$ cat config.mk
export PLATFORM = ihp-sg13g2
export DESIGN_NAME = lsb_stego_extractor
export DESIGN_NICKNAME = d
export VERILOG_FILES = /design/src/rtl/lsb_stego_extractor.sv
export SDC_FILE = /design/constraint.sdc
export NUM_CORES = 1
export LEC_CHECK = 0
export BUFFER_PORTS_ARGS = -buffer_cell sg13g2_buf_2
export CAP_MARGIN = 20
export CORE_MARGIN = 20
export CORE_UTILIZATION = 40
export DETAILED_ROUTE_END_ITERATION = 12
export MAX_ROUTING_LAYER = Metal4
export PLACE_DENSITY = 0.62
export RECOVER_POWER = 100
export SLEW_MARGIN = 40
export SYNTH_ARGS = -nofsm -noshare
export SYNTH_HDL_FRONTEND = slang
export SYNTH_SLANG_ARGS = --single-unit
$ cat constraint.sdc
create_clock -name clk -period 2.8 [get_ports clk]
set_input_delay 0.56 -clock clk [delete_from_list [all_inputs] [get_ports clk]]
set_output_delay 0.56 -clock clk [all_outputs]
set_load 0.02 [all_outputs]
$ cat src/rtl/lsb_stego_extractor.sv
// Receive side of the encrypted LSB steganography path: recovers a length header and
// an XOR-encrypted payload from cover-pixel LSBs and streams out the plaintext bytes.
//
// state   | meaning
// IDLE    | waiting for start_i after reset
// HDR     | collecting the 8 header LSBs (payload length N)
// PAYLOAD | collecting payload bytes, decrypting, handing off over byte_o
// DONE    | all N bytes delivered (or N=0); waiting for the next start_i
module lsb_stego_extractor #(
  parameter logic [7:0] LFSR_TAPS = 8'hB8,
  parameter bit         MSB_FIRST = 1'b1
) (
  input  logic       clk,
  input  logic       wb_rst_n,
  input  logic       start_i,
  input  logic [7:0] key_i,
  input  logic [7:0] pix_i,
  input  logic       pix_valid_i,
  output logic       pix_ready_o,
  output logic [7:0] byte_o,
  output logic       byte_valid_o,
  input  logic       byte_ready_i,
  output logic [7:0] len_o,
  output logic       busy_o,
  output logic       done_o
);

  typedef enum logic [1:0] {IDLE, HDR, PAYLOAD, DONE} state_t;

  state_t     state;
  logic [2:0] bit_cnt;
  logic [7:0] shift_q;
  logic [7:0] lfsr;
  logic [7:0] byte_cnt;
  logic [7:0] shift_nxt;
  logic [7:0] lfsr_nxt;
  logic       pix_acc;
  logic       byte_hs;
  logic       unused_pix;

  assign pix_acc    = pix_valid_i & pix_ready_o;
  assign byte_hs    = byte_valid_o & byte_ready_i;
  assign shift_nxt  = MSB_FIRST ? {shift_q[6:0], pix_i[0]} : {pix_i[0], shift_q[7:1]};
  assign lfsr_nxt   = (lfsr >> 1) ^ (lfsr[0] ? LFSR_TAPS : 8'h00);
  assign unused_pix = ^pix_i[7:1];

  always_ff @(posedge clk or negedge wb_rst_n) begin
    if (!wb_rst_n) begin
      state        <= IDLE;
      bit_cnt      <= 3'd0;
      shift_q      <= 8'h00;
      lfsr         <= 8'h00;
      byte_cnt     <= 8'h00;
      byte_o       <= 8'h00;
      byte_valid_o <= 1'b0;
      len_o        <= 8'h00;
      pix_ready_o  <= 1'b0;
      busy_o       <= 1'b0;
      done_o       <= 1'b0;
    end else begin
      case (state)
        IDLE, DONE: begin
          if (start_i) begin
            state       <= HDR;
            // an all-zero seed would lock the LFSR at zero
            lfsr        <= (key_i == 8'h00) ? 8'h01 : key_i;
            bit_cnt     <= 3'd0;
            shift_q     <= 8'h00;
            byte_cnt    <= 8'h00;
            pix_ready_o <= 1'b1;
            busy_o      <= 1'b1;
            done_o      <= 1'b0;
          end
        end
        HDR: begin
          if (pix_acc) begin
            shift_q <= shift_nxt;
            bit_cnt <= bit_cnt + 3'd1;
            if (bit_cnt == 3'd7) begin
              len_o <= shift_nxt;
              if (shift_nxt == 8'h00) begin
                state       <= DONE;
                pix_ready_o <= 1'b0;
                busy_o      <= 1'b0;
                done_o      <= 1'b1;
              end else begin
                state    <= PAYLOAD;
                byte_cnt <= 8'h00;
              end
            end
          end
        end
        PAYLOAD: begin
          // pix_ready_o is low while a byte is pending, so accept and handshake never coincide
          if (pix_acc) begin
            shift_q <= shift_nxt;
            bit_cnt <= bit_cnt + 3'd1;
            if (bit_cnt == 3'd7) begin
              byte_o       <= shift_nxt ^ lfsr;
              byte_valid_o <= 1'b1;
              pix_ready_o  <= 1'b0;
              lfsr         <= lfsr_nxt;
              byte_cnt     <= byte_cnt + 8'd1;
            end
          end
          if (byte_hs) begin
            byte_valid_o <= 1'b0;
            byte_o       <= 8'h00;
            if (byte_cnt == len_o) begin
              state  <= DONE;
              busy_o <= 1'b0;
              done_o <= 1'b1;
            end else begin
              pix_ready_o <= 1'b1;
            end
          end
        end
        default: state <= IDLE;
      endcase
    end
  end

endmodule

$ cat ihp-sg13g2_excerpts/config.mk
# Some lines of ihp-sg13g2/config.mk
# The design's config.mk overrides what is set with ?=.
export DONT_USE_CELLS += \
sg13g2_lgcp_1 \
sg13g2_sighold \
sg13g2_slgcp_1 \
sg13g2_dfrbp_2
export MIN_ROUTING_LAYER    ?= Metal2
export MAX_ROUTING_LAYER    ?= Metal5
$ cat ihp-sg13g2_excerpts/tech.lef
# Some lines of ihp-sg13g2/lef/sg13g2_tech.lef
LAYER Metal1
  TYPE ROUTING ;
  DIRECTION HORIZONTAL ;
  PITCH 0.42 ;
  WIDTH 0.16 ;
END Metal1
LAYER Metal2
  TYPE ROUTING ;
  DIRECTION VERTICAL ;
  PITCH 0.48 ;
  WIDTH 0.20 ;
END Metal2
LAYER Metal3
  TYPE ROUTING ;
  DIRECTION HORIZONTAL ;
  PITCH 0.42 ;
  WIDTH 0.20 ;
END Metal3
LAYER Metal4
  TYPE ROUTING ;
  DIRECTION VERTICAL ;
  PITCH 0.48 ;
  WIDTH 0.20 ;
END Metal4
LAYER Metal5
  TYPE ROUTING ;
  DIRECTION HORIZONTAL ;
  PITCH 0.42 ;
  WIDTH 0.20 ;
END Metal5
# Some lines of ihp-sg13g2/lef/sg13g2_stdcell.lef
SITE CoreSite
  CLASS CORE ;
  SIZE 0.48 BY 3.78 ;
END CoreSite
$ cat ihp-sg13g2_excerpts/setRC.tcl
# Some lines of ihp-sg13g2/setRC.tcl
# kohm/um and pF/um, for estimates until the routed wires are extracted.
set_layer_rc -layer Metal2 -resistance 2.53519E-03 -capacitance 1.69121E-04
set_layer_rc -layer Metal3 -resistance 1.54329E-03 -capacitance 1.82832E-04
set_layer_rc -layer Metal4 -resistance 6.31424E-04 -capacitance 1.66454E-04
set_layer_rc -layer Metal5 -resistance 6.84051E-04 -capacitance 8.57431E-05
set_wire_rc -signal -resistance 2.07259E-03 -capacitance 1.73072E-04
set_wire_rc -clock -resistance 2.48603E-03 -capacitance 1.44812E-04
$ cat ihp-sg13g2_excerpts/cells.lib
/* An excerpt, not the whole library; the values are those that the flow read. Cells: for some kinds
   of gate, the type with the most total area after synthesis of run 1. It also covers part of the
   worst setup path after synthesis of run 1. Some of that path's arcs have their delay table, with
   only the index points near the path's slews and loads. Of an arc's conditions, only those that
   set its delay on the path are kept. Further tables are examples, with their first few index
   points only. Everything else is left out. */
/* ihp-sg13g2/lib/sg13g2_stdcell_typ_1p20V_25C.lib */
library (sg13g2_stdcell_typ_1p20V_25C) {
  delay_model : table_lookup;
  capacitive_load_unit (1,pf);
  leakage_power_unit : "1pW";
  time_unit : "1ns";
  voltage_unit : "1V";
  nom_temperature : 25;
  nom_voltage : 1.2;
  operating_conditions (sg13g2_stdcell_typ_1p20V_25C) {
    process : 1;
    temperature : 25;
    voltage : 1.2;
  }
  lu_table_template (TIMING_DELAY_7x7ds1) {
    variable_1 : input_net_transition;
    variable_2 : total_output_net_capacitance;
  }
  power_lut_template (passive_POWER_7x1ds1) {
    variable_1 : input_transition_time;
  }
  cell (sg13g2_a21o_1) {
    area : 12.7008;
    pin (X) {
      direction : "output";
      function : "((A1*A2)+B1)";
      max_capacitance : 0.3;
      timing () {
        related_pin : "A2";
        timing_sense : positive_unate;
        timing_type : combinational;
        when : "!B1";
        cell_fall (TIMING_DELAY_7x7ds1) {
          index_1 ("0.0186, 0.0966, 0.174");
          index_2 ("0.001, 0.0234");
          values ( \
            "0.100553, 0.165033", \
            "0.131804, 0.196942", \
            "0.153553, 0.220067" \
          );
        }
      }
      timing () {
        related_pin : "B1";
        timing_sense : positive_unate;
        timing_type : combinational;
        when : "(A1 * !A2)";
        cell_fall (TIMING_DELAY_7x7ds1) {
          index_1 ("0.0186, 0.0966");
          index_2 ("0.001, 0.0234");
          values ( \
            "0.0901402, 0.154753", \
            "0.12255, 0.187535" \
          );
        }
      }
    }
    pin (A1) {
      direction : "input";
      capacitance : 0.00271758;
    }
    pin (A2) {
      direction : "input";
      capacitance : 0.00280734;
    }
    pin (B1) {
      direction : "input";
      capacitance : 0.00263163;
    }
  }
  cell (sg13g2_and4_1) {
    area : 14.5152;
    pin (X) {
      direction : "output";
      function : "(A*B*C*D)";
      max_capacitance : 0.3;
      timing () {
        related_pin : "C";
        timing_sense : positive_unate;
        timing_type : combinational;
        cell_rise (TIMING_DELAY_7x7ds1) {
          index_1 ("0.0186, 0.0966");
          index_2 ("0.001, 0.0234");
          values ( \
            "0.135677, 0.218892", \
            "0.163985, 0.247489" \
          );
        }
      }
    }
    pin (A) {
      direction : "input";
      capacitance : 0.00236977;
    }
    pin (B) {
      direction : "input";
      capacitance : 0.00249579;
    }
    pin (C) {
      direction : "input";
      capacitance : 0.00249119;
    }
    pin (D) {
      direction : "input";
      capacitance : 0.00249915;
    }
  }
  cell (sg13g2_buf_4) {
    area : 14.5152;
    pin (X) {
      direction : "output";
      function : "A";
      max_capacitance : 1.2;
      timing () {
        related_pin : "A";
        timing_sense : positive_unate;
        timing_type : combinational;
        cell_fall (TIMING_DELAY_7x7ds1) {
          index_1 ("0.0186, 0.0966");
          index_2 ("0.001, 0.0936");
          values ( \
            "0.0624446, 0.126646", \
            "0.0998451, 0.165055" \
          );
        }
      }
    }
    pin (A) {
      direction : "input";
      capacitance : 0.00370215;
    }
  }
  cell (sg13g2_dfrbpq_1) {
    area : 48.9888;
    cell_leakage_power : 510.516;
    pin (Q) {
      direction : "output";
      function : "IQ";
      max_capacitance : 0.3;
    }
    pin (CLK) {
      direction : "input";
      capacitance : 0.00276968;
      internal_power () {
        rise_power (passive_POWER_7x1ds1) {
          index_1 ("0.0186, 0.0966, 0.174");
          values ( \
            "0.0110468, 0.0106605, 0.0106869" \
          );
        }
      }
    }
    pin (D) {
      direction : "input";
      capacitance : 0.00141962;
    }
    pin (RESET_B) {
      direction : "input";
      capacitance : 0.00508666;
    }
    ff (IQ,IQN) {
      clear : "RESET_B'";
      clocked_on : "CLK";
      next_state : "D";
    }
  }
  cell (sg13g2_mux2_1) {
    area : 18.144;
    cell_leakage_power : 246.339;
    pin (X) {
      direction : "output";
      function : "(!S*A0)+(S*A1)";
      max_capacitance : 0.3;
    }
    pin (A0) {
      direction : "input";
      capacitance : 0.00278055;
    }
    pin (A1) {
      direction : "input";
      capacitance : 0.00288461;
    }
    pin (S) {
      direction : "input";
      capacitance : 0.00505031;
    }
  }
  cell (sg13g2_o21ai_1) {
    area : 9.072;
    cell_leakage_power : 126.64;
    pin (Y) {
      direction : "output";
      function : "!((A1+A2)*B1)";
      max_capacitance : 0.3;
    }
    pin (A1) {
      direction : "input";
      capacitance : 0.00337155;
    }
    pin (A2) {
      direction : "input";
      capacitance : 0.0033406;
    }
    pin (B1) {
      direction : "input";
      capacitance : 0.00320963;
    }
  }
  cell (sg13g2_xnor2_1) {
    area : 14.5152;
    cell_leakage_power : 194.767;
    pin (Y) {
      direction : "output";
      function : "!(A^B)";
      max_capacitance : 0.3;
    }
    pin (A) {
      direction : "input";
      capacitance : 0.00562179;
    }
    pin (B) {
      direction : "input";
      capacitance : 0.00508831;
    }
  }
}
Cells and area after synthesis of run 1, for the excerpt's cell types
cells by type
  library cell      count  area (sq um)
  dfrbpq_1          48     2351.5
  xnor2_1           20     290.3
  mux2_1            14     254.0
  o21ai_1           25     226.8
  a21o_1            4      50.8
  and4_1            3      43.5
  buf_4             1      14.5
  other types (22)  119    1041.2
  total             234    4272.6

Slew, load and delay along the worst setup path after synthesis of run 1
No wires, ideal clock.

start of the path
  path type = input -> register
  arrival at the input port = 0.5600 ns

arcs
  library cell  arc      edge in and out  slew at the input (ns)  output load (pF)  cell delay (ns)
  and4_1        C -> X   rise -> rise     0.0000                  0.0142            0.1781
  and4_1        D -> X   rise -> rise     0.0820                  0.0088            0.1914
  a221oi_1      B2 -> Y  rise -> fall     0.0616                  0.0036            0.0777
  buf_4         A -> X   fall -> fall     0.0799                  0.0240            0.1080
  a21o_1        B1 -> X  fall -> fall     0.0349                  0.0028            0.1020
  a21o_1        A2 -> X  fall -> fall     0.0274                  0.0014            0.1053

end of the path
  arrival time = 1.3225 ns
  data required time = 2.6811 ns
  path slack = 1.3586 ns

==> run summary, run 1 <==
Status - complete, no violations
WS Path Type - flop to flop
Hold buffers post-CTS - 0
Die X - 143.4 um
Prevailing post-synth register cell - dfrbpq_1
Worst Hold End - byte_o[5]$_DFFE_PN0P_
Worst endpoint required time - 2.91 ns
Crit path max-delay family - simple AND/OR/NAND/NOR gates
Synth Net Count - 255
Min-delay src - byte_o[5]$_DFFE_PN0P_
Seq/Total Area, Yosys - 0.5504
Cell taking the most area after synthesis - dfrbpq_1
Cell internal pwr - 1040 uW
Hold WC Path Type - flop to flop
Share of the synthesized area in the top cell type - 0.5504
Crit. End Element - flop
RSZ-0062 raised after global routing - no
R2R Path End - lfsr[2]$_DFFE_PN0P_
Worst Max-Slew Pin Slew - 0.5443 ns
Fmax - 595.6 MHz
Slew headroom - 0.7829
Lkg Pwr - 0.3534 uW
Placed cells - 273
Clock buffer depth - 2
Fin Setup TNS - 0 ns
Worst path slowest cell - nand3_1
Max-fanout violation count - 0
Syn Area/Cell - 18.26 sq um
IO buf count - 33
Pwr/cell area - 257.6 nW/um^2
# Post-CTS Setup Buffers - 0
Hold Fails Final Rpt - 0
P&R area growth vs syn - 9.172%
Hold depth - 2
First-pass GRT wire length - 11540 um
Crit Path Max Fanout - 8
Max Cap Viol - 0
Synthesized flop and latch total - 48
Synthesized area - 4273 sq um
Routed Antenna Nets - 0
Worst setup startpoint - state[1]$_DFFE_PN0P_
Pre-CTS setup slack - 0.9636 ns
Crit-path cells - nor2b_1 > buf_1 > nand3_1 > nand2_1 > buf_1 > nor2_1 > a21oi_1
Syn. warnings - 1
Max Transition Viols Final - 0
Final non-filler cell total - 282
Post-Route Utilization - 0.4621
Top Ports - 41
Number of buffers created by CTS - 9
Initial antenna violation count - 0
Switching Fraction - 0.1344
Num tapcells - 0
Crit path buffers/inverters - 2
CTS Root Cell - buf_4
Vias in the first global route - 1792
Top cells by count, synth - dfrbpq_1 (48), o21ai_1 (25), a21oi_1 (21), nand2_1 (21), xnor2_1 (20)
Post_cts resized - 0
Sequential Power Share - 0.761
Setup WS post-layout - 1.121 ns
Layout net count - 305
Die area - 20550 sq um
Via Count - 1725
H-tree Lvls - 3
Crit-path max cell delay - 0.28 ns
Grt total ovfl - 0
Worst R2R Start - state[1]$_DFFE_PN0P_
WL final - 7322 um
Most numerous cell in the Yosys netlist - dfrbpq_1
Post-DP HPWL - 5664 um
Finish-stage setup viols - 0
Psw - 161.5 uW
Most frequent CP cell - buf_1
CP Data Arrival Time - 1.79 ns
Routability cong. - 0.5923
ANT cells - 0
Wire per inst - 25.96 um
Worst-Skew Late Latency - 0.23 ns
Die Y-Extent - 143.4 um
Final Skew - 0.008314 ns
Clock sink count - 48
Core area - 10100 sq um
Startpoint types - flop
Worst vdd ir - 1.566 mV
Fillers - 625
Fraction of layout cells with a size suffix above 1 - 0.06738
TritonCTS clock tree - built
Top area cells in the synthesized netlist - dfrbpq_1 (55%), xnor2_1 (6.8%), mux2_1 (5.9%)
Reg2reg setup slack - 1.12 ns
Initial Utilization - 0.4233
Vias per std cell - 6.117
Period utilization - 0.5996
Largest net degree at the start of global routing - 9
Worst Reg-to-Reg Cells - 7
Initial DRC count - 77
Power share of the clock group - 0.222
Unique masters post-synth - 29
Pre-antenna DRT Iters - 4
Comb power frac - 0.017
Final worst path period need - 1.679 ns
DRC viols - 0
Clock transition at path regs - 0.05 ns
Placement Rows - 26
Global-route usage over all layers - 0.07237
Mapped Cells - 234
[stage by stage]
step	hold slack [ns]	cell area [sq um]	power (uW)
detailed placement	0.2756	4585	948.5
CTS	0.2886	4716	1211
finish	0.2814	4665	1202
global placement	0.2728	4585	948.1
global route	0.3010	4665	1233
floorplan	0.2835	4273	929.9
[cells by family (layout without fill, tap and decap cells)]
family          after synthesis  after routing  share of synthesized area
simple gates                 69             69                     0.1444
compound gates               59             59                     0.1333
flops                        48             48                     0.5504
buf+inv                      23             71                    0.04119
xor+xnor                     21             21                    0.07134
mux                          14             14                    0.05945
[cell usage in the layout, fill, tap and decap left out]
cell / count
nand3b_1: 1
and2_1: 7
buf_1: 39
or2_1: 1
nand4_1: 5
nand2b_1: 5
and3_1: 3
dfrbpq_1: 48
mux2_1: 14
o21ai_1: 25
a221oi_1: 1
nor2_1: 12
nor3_1: 2
buf_2: 10
xor2_1: 1
inv_1: 13
a22oi_1: 8
and4_1: 3
xnor2_1: 20
nand3_1: 4
buf_4: 9
nor4_1: 3
a21o_1: 4
nand2_1: 22
a21oi_1: 21
nor2b_1: 1
[how the worst max path moves through the flow]
stage	endpoint	cells after the start
final	lfsr[2]$_DFFE_PN0P_	7
after global routing	lfsr[7]$_DFFE_PN0P_	7
after CTS	lfsr[1]$_DFFE_PN0P_	7
after detailed placement	byte_cnt[3]$_DFFE_PN0P_	6
after global placement	byte_cnt[3]$_DFFE_PN0P_	6
after floorplan	byte_cnt[3]$_DFFE_PN0P_	6
[power groups by stage]
stage / clock [uW] / sequential, uW / combinational, uW
final: 267 / 915 / 19.8
after CTS: 276 / 914 / 21.0
after global placement: 0 / 927 / 20.6
after floorplan: 0 / 928 / 1.85
after global routing: 297 / 913 / 22.4
after detailed placement: 0 / 927 / 21.1
[area by class of cell]
| class | instances | area, sq um | area share |
|---|---|---|---|
| Clock buffer | 9 | 130.6 | 0.02800 |
| Multi-Input combinational cell | 163 | 1738 | 0.3726 |
| Sequential cell | 48 | 2351 | 0.5041 |
| Inverter | 13 | 70.76 | 0.01517 |
| Timing Repair Buffer | 49 | 373.8 | 0.08012 |
[routing by layer]
layer | vias to the layer above | track usage | wire length (um)
Metal1 | 947 | - | -
Metal2 | 761 | 0.1252 | 3689
Metal3 | 17 | 0.08725 | 3524
Metal4 | 0 | 0 | 109
Metal5 | - | - | 0
[flip-flops by register name (all words and copies together) (netlist names)]
| name | count |
|---|---|
| lfsr | 8 |
| busy_o | 1 |
| done_o | 1 |
| state | 2 |
| shift_q | 7 |
| pix_ready_o | 1 |
| bit_cnt | 3 |
| byte_cnt | 8 |
| byte_valid_o | 1 |
| len_o | 8 |
| byte_o | 8 |
[worst reg2reg max path: stages (launching register included)]
cell and delay (ns):
dfrbpq_1 0.24, nor2b_1 0.25, buf_1 0.21, nand3_1 0.28
nand2_1 0.24, buf_1 0.20, nor2_1 0.06, a21oi_1 0.07
Power figures use the tool's default switching activity.
==> run 2: changes to the inputs <==
Settings changed: PLACE_DENSITY 0.62 to 0.64.
Clock period 2.8 ns to 1.35 ns, I/O delays scaled along.
==> run 2 against run 1 <==
  * Sequential power up 110%
  * Setup slack worse by 1.0 ns
  * Final area increased by 3.2%
  * Register-to-register slack worse by 1.0 ns
  * Via count rose by 2.8%
  * Clock skew hardly changed
  * Sequential cell count did not move
  * Highest routed layer unchanged
==> run summary, run 2 (synthesized netlist as in run 1, its figures left out) <==
Crit-path cells - and4_1 > and4_1 > buf_1 > buf_2 > mux2_1
P&R area growth vs syn - 12.61%
Initial DRC count - 61 (-21%)
Vias per std cell - 5.890 (-3.7%)
WS Path Type - flop to flop
H-tree Lvls - 3 (unchanged)
Most frequent CP cell - and4_1
Power share of the clock group - 0.214 (-0.008)
Vias in the first global route - 1833 (+2.3%)
# Post-CTS Setup Buffers - 0 (unchanged)
Num tapcells - 0 (unchanged)
Status - complete, no violations
First-pass GRT wire length - 11500 um (-0.37%)
Switching Fraction - 0.1270 (-0.007411)
Pre-antenna DRT Iters - 4 (unchanged)
WL final - 7560 um (+3.3%)
Reg area - 2351 sq um (unchanged)
DRC viols - 0 (unchanged)
Crit path max-delay family - simple AND/OR/NAND/NOR gates
Top Ports - 41 (unchanged)
Slew headroom - 0.9136 (+0.1306)
Crit-path max cell delay - 0.24 ns (-0.04 ns)
Hold buffers post-CTS - 0 (unchanged)
Worst vdd ir - 9.166 mV (+490%)
ANT cells - 0 (unchanged)
Period utilization - 0.9281 (+0.3285)
Final Skew - 0.008602 ns (+0.0002879 ns)
Max Cap Viol - 0 (unchanged)
TritonCTS clock tree - built
Multi-input combinational cell area - 1738 sq um (unchanged)
Comb power frac - 0.018 (about the same)
Worst Max-Slew Pin Slew - 0.2167 ns (-0.3275 ns)
Post_cts resized - 0 (unchanged)
RSZ-0062 raised after global routing - no
Hold WC Path Type - input pin to flop
Layout net count - 324 (+6.2%)
Worst endpoint required time - 1.46 ns (-1.45 ns)
Fillers - 605 (-3.2%)
Worst path slowest cell - and4_1
Max Transition Viols Final - 0 (unchanged)
CP Data Arrival Time - 1.36 ns (-0.43 ns)
Fraction of layout cells with a size suffix above 1 - 0.07973 (+0.01236)
Grt total ovfl - 0 (unchanged)
Max-fanout violation count - 0 (unchanged)
Via Count - 1773 (+2.8%)
Placement Rows - 26 (unchanged)
Clock transition at path regs - 0.05 ns (about the same)
Fmax - 798.1 MHz (+34%)
Core area - 10100 sq um (unchanged)
Startpoint types - flop
Largest net degree at the start of global routing - 9 (unchanged)
Number of buffers created by CTS - 9 (unchanged)
Hold Fails Final Rpt - 0 (unchanged)
Crit path buffers/inverters - 2 (unchanged)
Routability cong. - 0.6323 (+6.8%)
CTS Root Cell - buf_4
IO buf count - 33 (unchanged)
Fin Setup TNS - 0 ns (unchanged)
Final worst path period need - 1.253 ns (-0.4260 ns)
Clock sink count - 48 (unchanged)
Clock buffer depth - 2 (unchanged)
Sequential Power Share - 0.767 (+0.006)
Global-route usage over all layers - 0.07286 (+0.0004871)
Post-DP HPWL - 6042 um (+6.7%)
Pwr/cell area - 514.3 nW/um^2 (+100%)
Psw - 314.4 uW (+95%)
Cell internal pwr - 2160 uW (+110%)
Die X - 143.4 um (unchanged)
Die Y-Extent - 143.4 um (unchanged)
Finish-stage setup viols - 0 (unchanged)
Wire per inst - 25.12 um (-3.3%)
Worst-Skew Late Latency - 0.23 ns (about the same)
Initial antenna violation count - 0 (unchanged)
Initial Utilization - 0.4233 (unchanged)
Tot Pwr - 2475 uW (+110%)
Routed Antenna Nets - 0 (unchanged)
Crit Path Max Fanout - 6 (-2)
Die area - 20550 sq um (unchanged)
Crit. End Element - flop
Lkg Pwr - 0.3480 uW (-1.5%)
Most common cell after layout, fill and taps aside - buf_1
Most frequent cells in the layout - buf_1 (53), dfrbpq_1 (48), o21ai_1 (25)
run 2: cell count changes in the layout (fill, tap and decap cells not counted):
cell | previous run | this run
buf_2 | 10 | 15
buf_1 | 39 | 53
run 2: worst reg2reg max path: stages, from the launching register on:
cell      delay, ns
dfrbpq_1       0.22
and4_1         0.24
and4_1         0.19
buf_1          0.15
buf_2          0.16
mux2_1         0.17
run 2: stage by stage:
| step | util | worst slack, ns | cell area, sq um | cells | hold slack (ns) |
|---|---|---|---|---|---|
| floorplan | - | 0.1962 | 4273 | 234 | 0.2835 |
| global placement | 0.4676 | 0.04338 | 4721 | 290 | 0.2728 |
| detailed placement | 0.4676 | 0.009323 | 4721 | 290 | 0.2754 |
| CTS | 0.4806 | 0.1383 | 4852 | 299 | 0.2535 |
| global route | 0.4766 | 0.04379 | 4812 | 301 | 0.2506 |
| finish | 0.4766 | 0.09707 | 4812 | 301 | 0.2661 |
run 2: power groups by stage:
stage          clock network (uW)  logic, uW  registers (uW)
5_1_grt                       591       49.7            1900
3_5_place_dp                    0       46.9            1920
6_report                      531       45.1            1900
4_1_cts                       545       47.2            1900
3_3_place_gp                    0       46.8            1920
2_1_floorplan                   0       3.81            1920
run 2: layer usage:
metal	track usage	wire, um	up-vias
Metal5	-	0	-
Metal4	0	82	0
Metal3	0.09428	3646	17
Metal2	0.1176	3831	771
Metal1	-	-	985
run 2: layout make-up:
class,count,area share
sequential,48,0.4887
multi-input combinational,163,0.3612
timing repair buffer,68,0.1082
clock buffer,9,0.02715
inverter,13,0.01471
run 2: path summary, 6_finish.rpt:
| check | startpoint | endpoint | slack (ns) | cells after the start |
|---|---|---|---|---|
| min reg2reg | byte_o[2]$_DFFE_PN0P_ | byte_o[2]$_DFFE_PN0P_ | 0.28 | 2 |
| max reg2reg | pix_ready_o$_DFFE_PN0P_ | len_o[5]$_DFFE_PN0P_ | 0.1 | 5 |
| min | key_i[2] | lfsr[2]$_DFFE_PN0P_ | 0.27 | 3 |
| max | pix_ready_o$_DFFE_PN0P_ | len_o[5]$_DFFE_PN0P_ | 0.1 | 5 |
| max in group asynchronous | wb_rst_n | shift_q[1]$_DFFE_PN0P_ | 0.52 | 3 |
| min in group asynchronous | wb_rst_n | state[1]$_DFFE_PN0P_ | 0.33 | 1 |
==> run 3: changes to the inputs <==
Settings changed: BUFFER_PORTS_ARGS -buffer_cell sg13g2_buf_2 to -buffer_cell sg13g2_buf_1.
==> run 3 against run 2 <==
  * Sequential share of layout area rose by 0.30 points
  * Maximum frequency up 1.3%
  * Cell count shrank 0.33%
  * Wire length is 2.4% higher
  * Core utilization down 0.29 points
  * Power is 0.29% higher
  * Critical path type unchanged
  * Critical endpoint is now byte_cnt[3]$_DFFE_PN0P_
  * Largest power group unchanged
==> run summary, run 3 (synthesized netlist as in run 1, its figures left out) <==
Status - complete, no violations
Routability cong. - 0.6260 (-1.0%)
Top Metal Used - Metal4
Initial Utilization - 0.4233 (unchanged)
CTS Root Cell - buf_4
Most frequent cells in the layout - buf_1 (66), dfrbpq_1 (48), o21ai_1 (25)
Number of buffers created by CTS - 9 (unchanged)
Wire per inst - 25.81 um (+2.7%)
Worst Max-Slew Pin Slew - 0.2521 ns (+0.03533 ns)
Pwr/cell area - 519.0 nW/um^2 (+0.90%)
Reg area - 2351 sq um (unchanged)
Vias per std cell - 5.867 (-0.40%)
RSZ-0062 raised after global routing - no
Vias in the first global route - 1884 (+2.8%)
Initial antenna violation count - 0 (unchanged)
Crit. End Element - flop
Hold Fails Final Rpt - 0 (unchanged)
Placed cells - 291 (+0.34%)
WL final - 7742 um (+2.4%)
Fmax - 808.1 MHz (+1.3%)
Multi-input combinational cell area - 1742 sq um (+0.21%)
Clock sink count - 48 (unchanged)
Max Transition Viols Final - 0 (unchanged)
# Post-CTS Setup Buffers - 0 (unchanged)
Die X - 143.4 um (unchanged)
Hold WC Path Type - input pin to flop
Most common cell after layout, fill and taps aside - buf_1
Via Count - 1760 (-0.73%)
Metal2 Wirelength - 3964 um (+3.5%)
Layout net count - 323 (-0.31%)
Finish-stage setup viols - 0 (unchanged)
Period utilization - 0.9166 (-0.01150)
Top Ports - 41 (unchanged)
Clock transition at path regs - 0.05 ns (about the same)
Max-fanout violation count - 0 (unchanged)
ANT cells - 0 (unchanged)
Worst-Skew Late Latency - 0.24 ns (about the same)
Worst endpoint required time - 1.47 ns (about the same)
Metal4 wire len - 121 um (+48%)
Final Skew - 0.006021 ns (-0.002581 ns)
Slew headroom - 0.8995 (-0.01409)
Fillers - 616 (+1.8%)
Post_cts resized - 0 (unchanged)
Final non-filler cell total - 300 (-0.33%)
Worst vdd ir - 16.42 mV (+79%)
DRC viols - 0 (unchanged)
Fraction of layout cells with a size suffix above 1 - 0.03667 (-0.04307)
Final worst path period need - 1.237 ns (-0.01552 ns)
CP Data Arrival Time - 1.36 ns (about the same)
Die area - 20550 sq um (unchanged)
Core area - 10100 sq um (unchanged)
Grt total ovfl - 0 (unchanged)
Die Y-Extent - 143.4 um (unchanged)
Initial DRC count - 77 (+26%)
Pre-antenna DRT Iters - 4 (unchanged)
Placement Rows - 26 (unchanged)
Fin Setup TNS - 0 ns (unchanged)
Metal3 wire length - 3656 um (+0.27%)
Crit Path Max Fanout - 8 (+2)
First-pass GRT wire length - 12150 um (+5.7%)
Lkg Pwr - 0.3451 uW (-0.83%)
TritonCTS clock tree - built
Max Cap Viol - 0 (unchanged)
Largest net degree at the start of global routing - 9 (unchanged)
Tot Pwr - 2482 uW (+0.29%)
Clock buffer depth - 2 (unchanged)
Routed Antenna Nets - 0 (unchanged)
Post-DP HPWL - 6124 um (+1.3%)
P&R area growth vs syn - 11.93%
Hold buffers post-CTS - 0 (unchanged)
IO buf count - 33 (unchanged)
Startpoint types - flop
Num tapcells - 0 (unchanged)
Post-Route Utilization - 0.4738 (-0.002876)
H-tree Lvls - 3 (unchanged)
WS Path Type - flop to flop
Global-route usage over all layers - 0.07731 (+0.004454)
run 3: cell types whose count changed in the layout (fill, tap and decap cells not counted):
cell | before | now
buf_1 | 53 | 66
nand2_2 | 0 | 1
nand2_1 | 22 | 21
buf_2 | 15 | 1
run 3: layout make-up:
type,count,share of cell area
clock buffers,9,0.02731
multi-input cells,163,0.3642
flip-flops and latches,48,0.4917
inverters,13,0.01480
repair buffers,67,0.1020
run 3: metal layers:
metal / vias to the layer above / GRT usage
Metal1: 987 / -
Metal2: 749 / 0.1342
Metal3: 24 / 0.09287
Metal4: 0 / 0
Metal5: - / -
run 3: where the power goes:
part / internal, uW / total, uW / switching [uW]
combinational: 12.0 / 40.9 / 28.8
clock: 245 / 543 / 298
sequential: 1900 / 1900 / 0
run 3: final timing paths:
check,from,endpoint,slack [ns],cells past startpoint
worst max-delay path,pix_ready_o$_DFFE_PN0P_,byte_cnt[3]$_DFFE_PN0P_,0.11,6
worst min-delay path,key_i[1],lfsr[1]$_DFFE_PN0P_,0.26,3
worst max register to register,pix_ready_o$_DFFE_PN0P_,byte_cnt[3]$_DFFE_PN0P_,0.11,6
worst min register to register,byte_o[5]$_DFFE_PN0P_,byte_o[5]$_DFFE_PN0P_,0.28,2
max in group asynchronous,wb_rst_n,shift_q[2]$_DFFE_PN0P_,0.42,3
min in group asynchronous,wb_rst_n,done_o$_DFFE_PN0P_,0.36,1
run 3: per-stage QoR:
stage	worst slack, ns	area (sq um)	hold WS, ns
after floorplan	0.1962	4273	0.2835
after global placement	0.05885	4678	0.2704
after detailed placement	-0.003631	4678	0.2748
after CTS	0.1046	4808	0.2563
after global routing	0.02239	4783	0.2579
final	0.1126	4783	0.2628
run 3: worst max-delay path, stage by stage (launching register included):
cell and delay [ns]:
dfrbpq_1 0.22, and4_1 0.21, and4_1 0.18, a221oi_1 0.09, buf_1 0.17, a21o_1 0.14
a21o_1 0.12
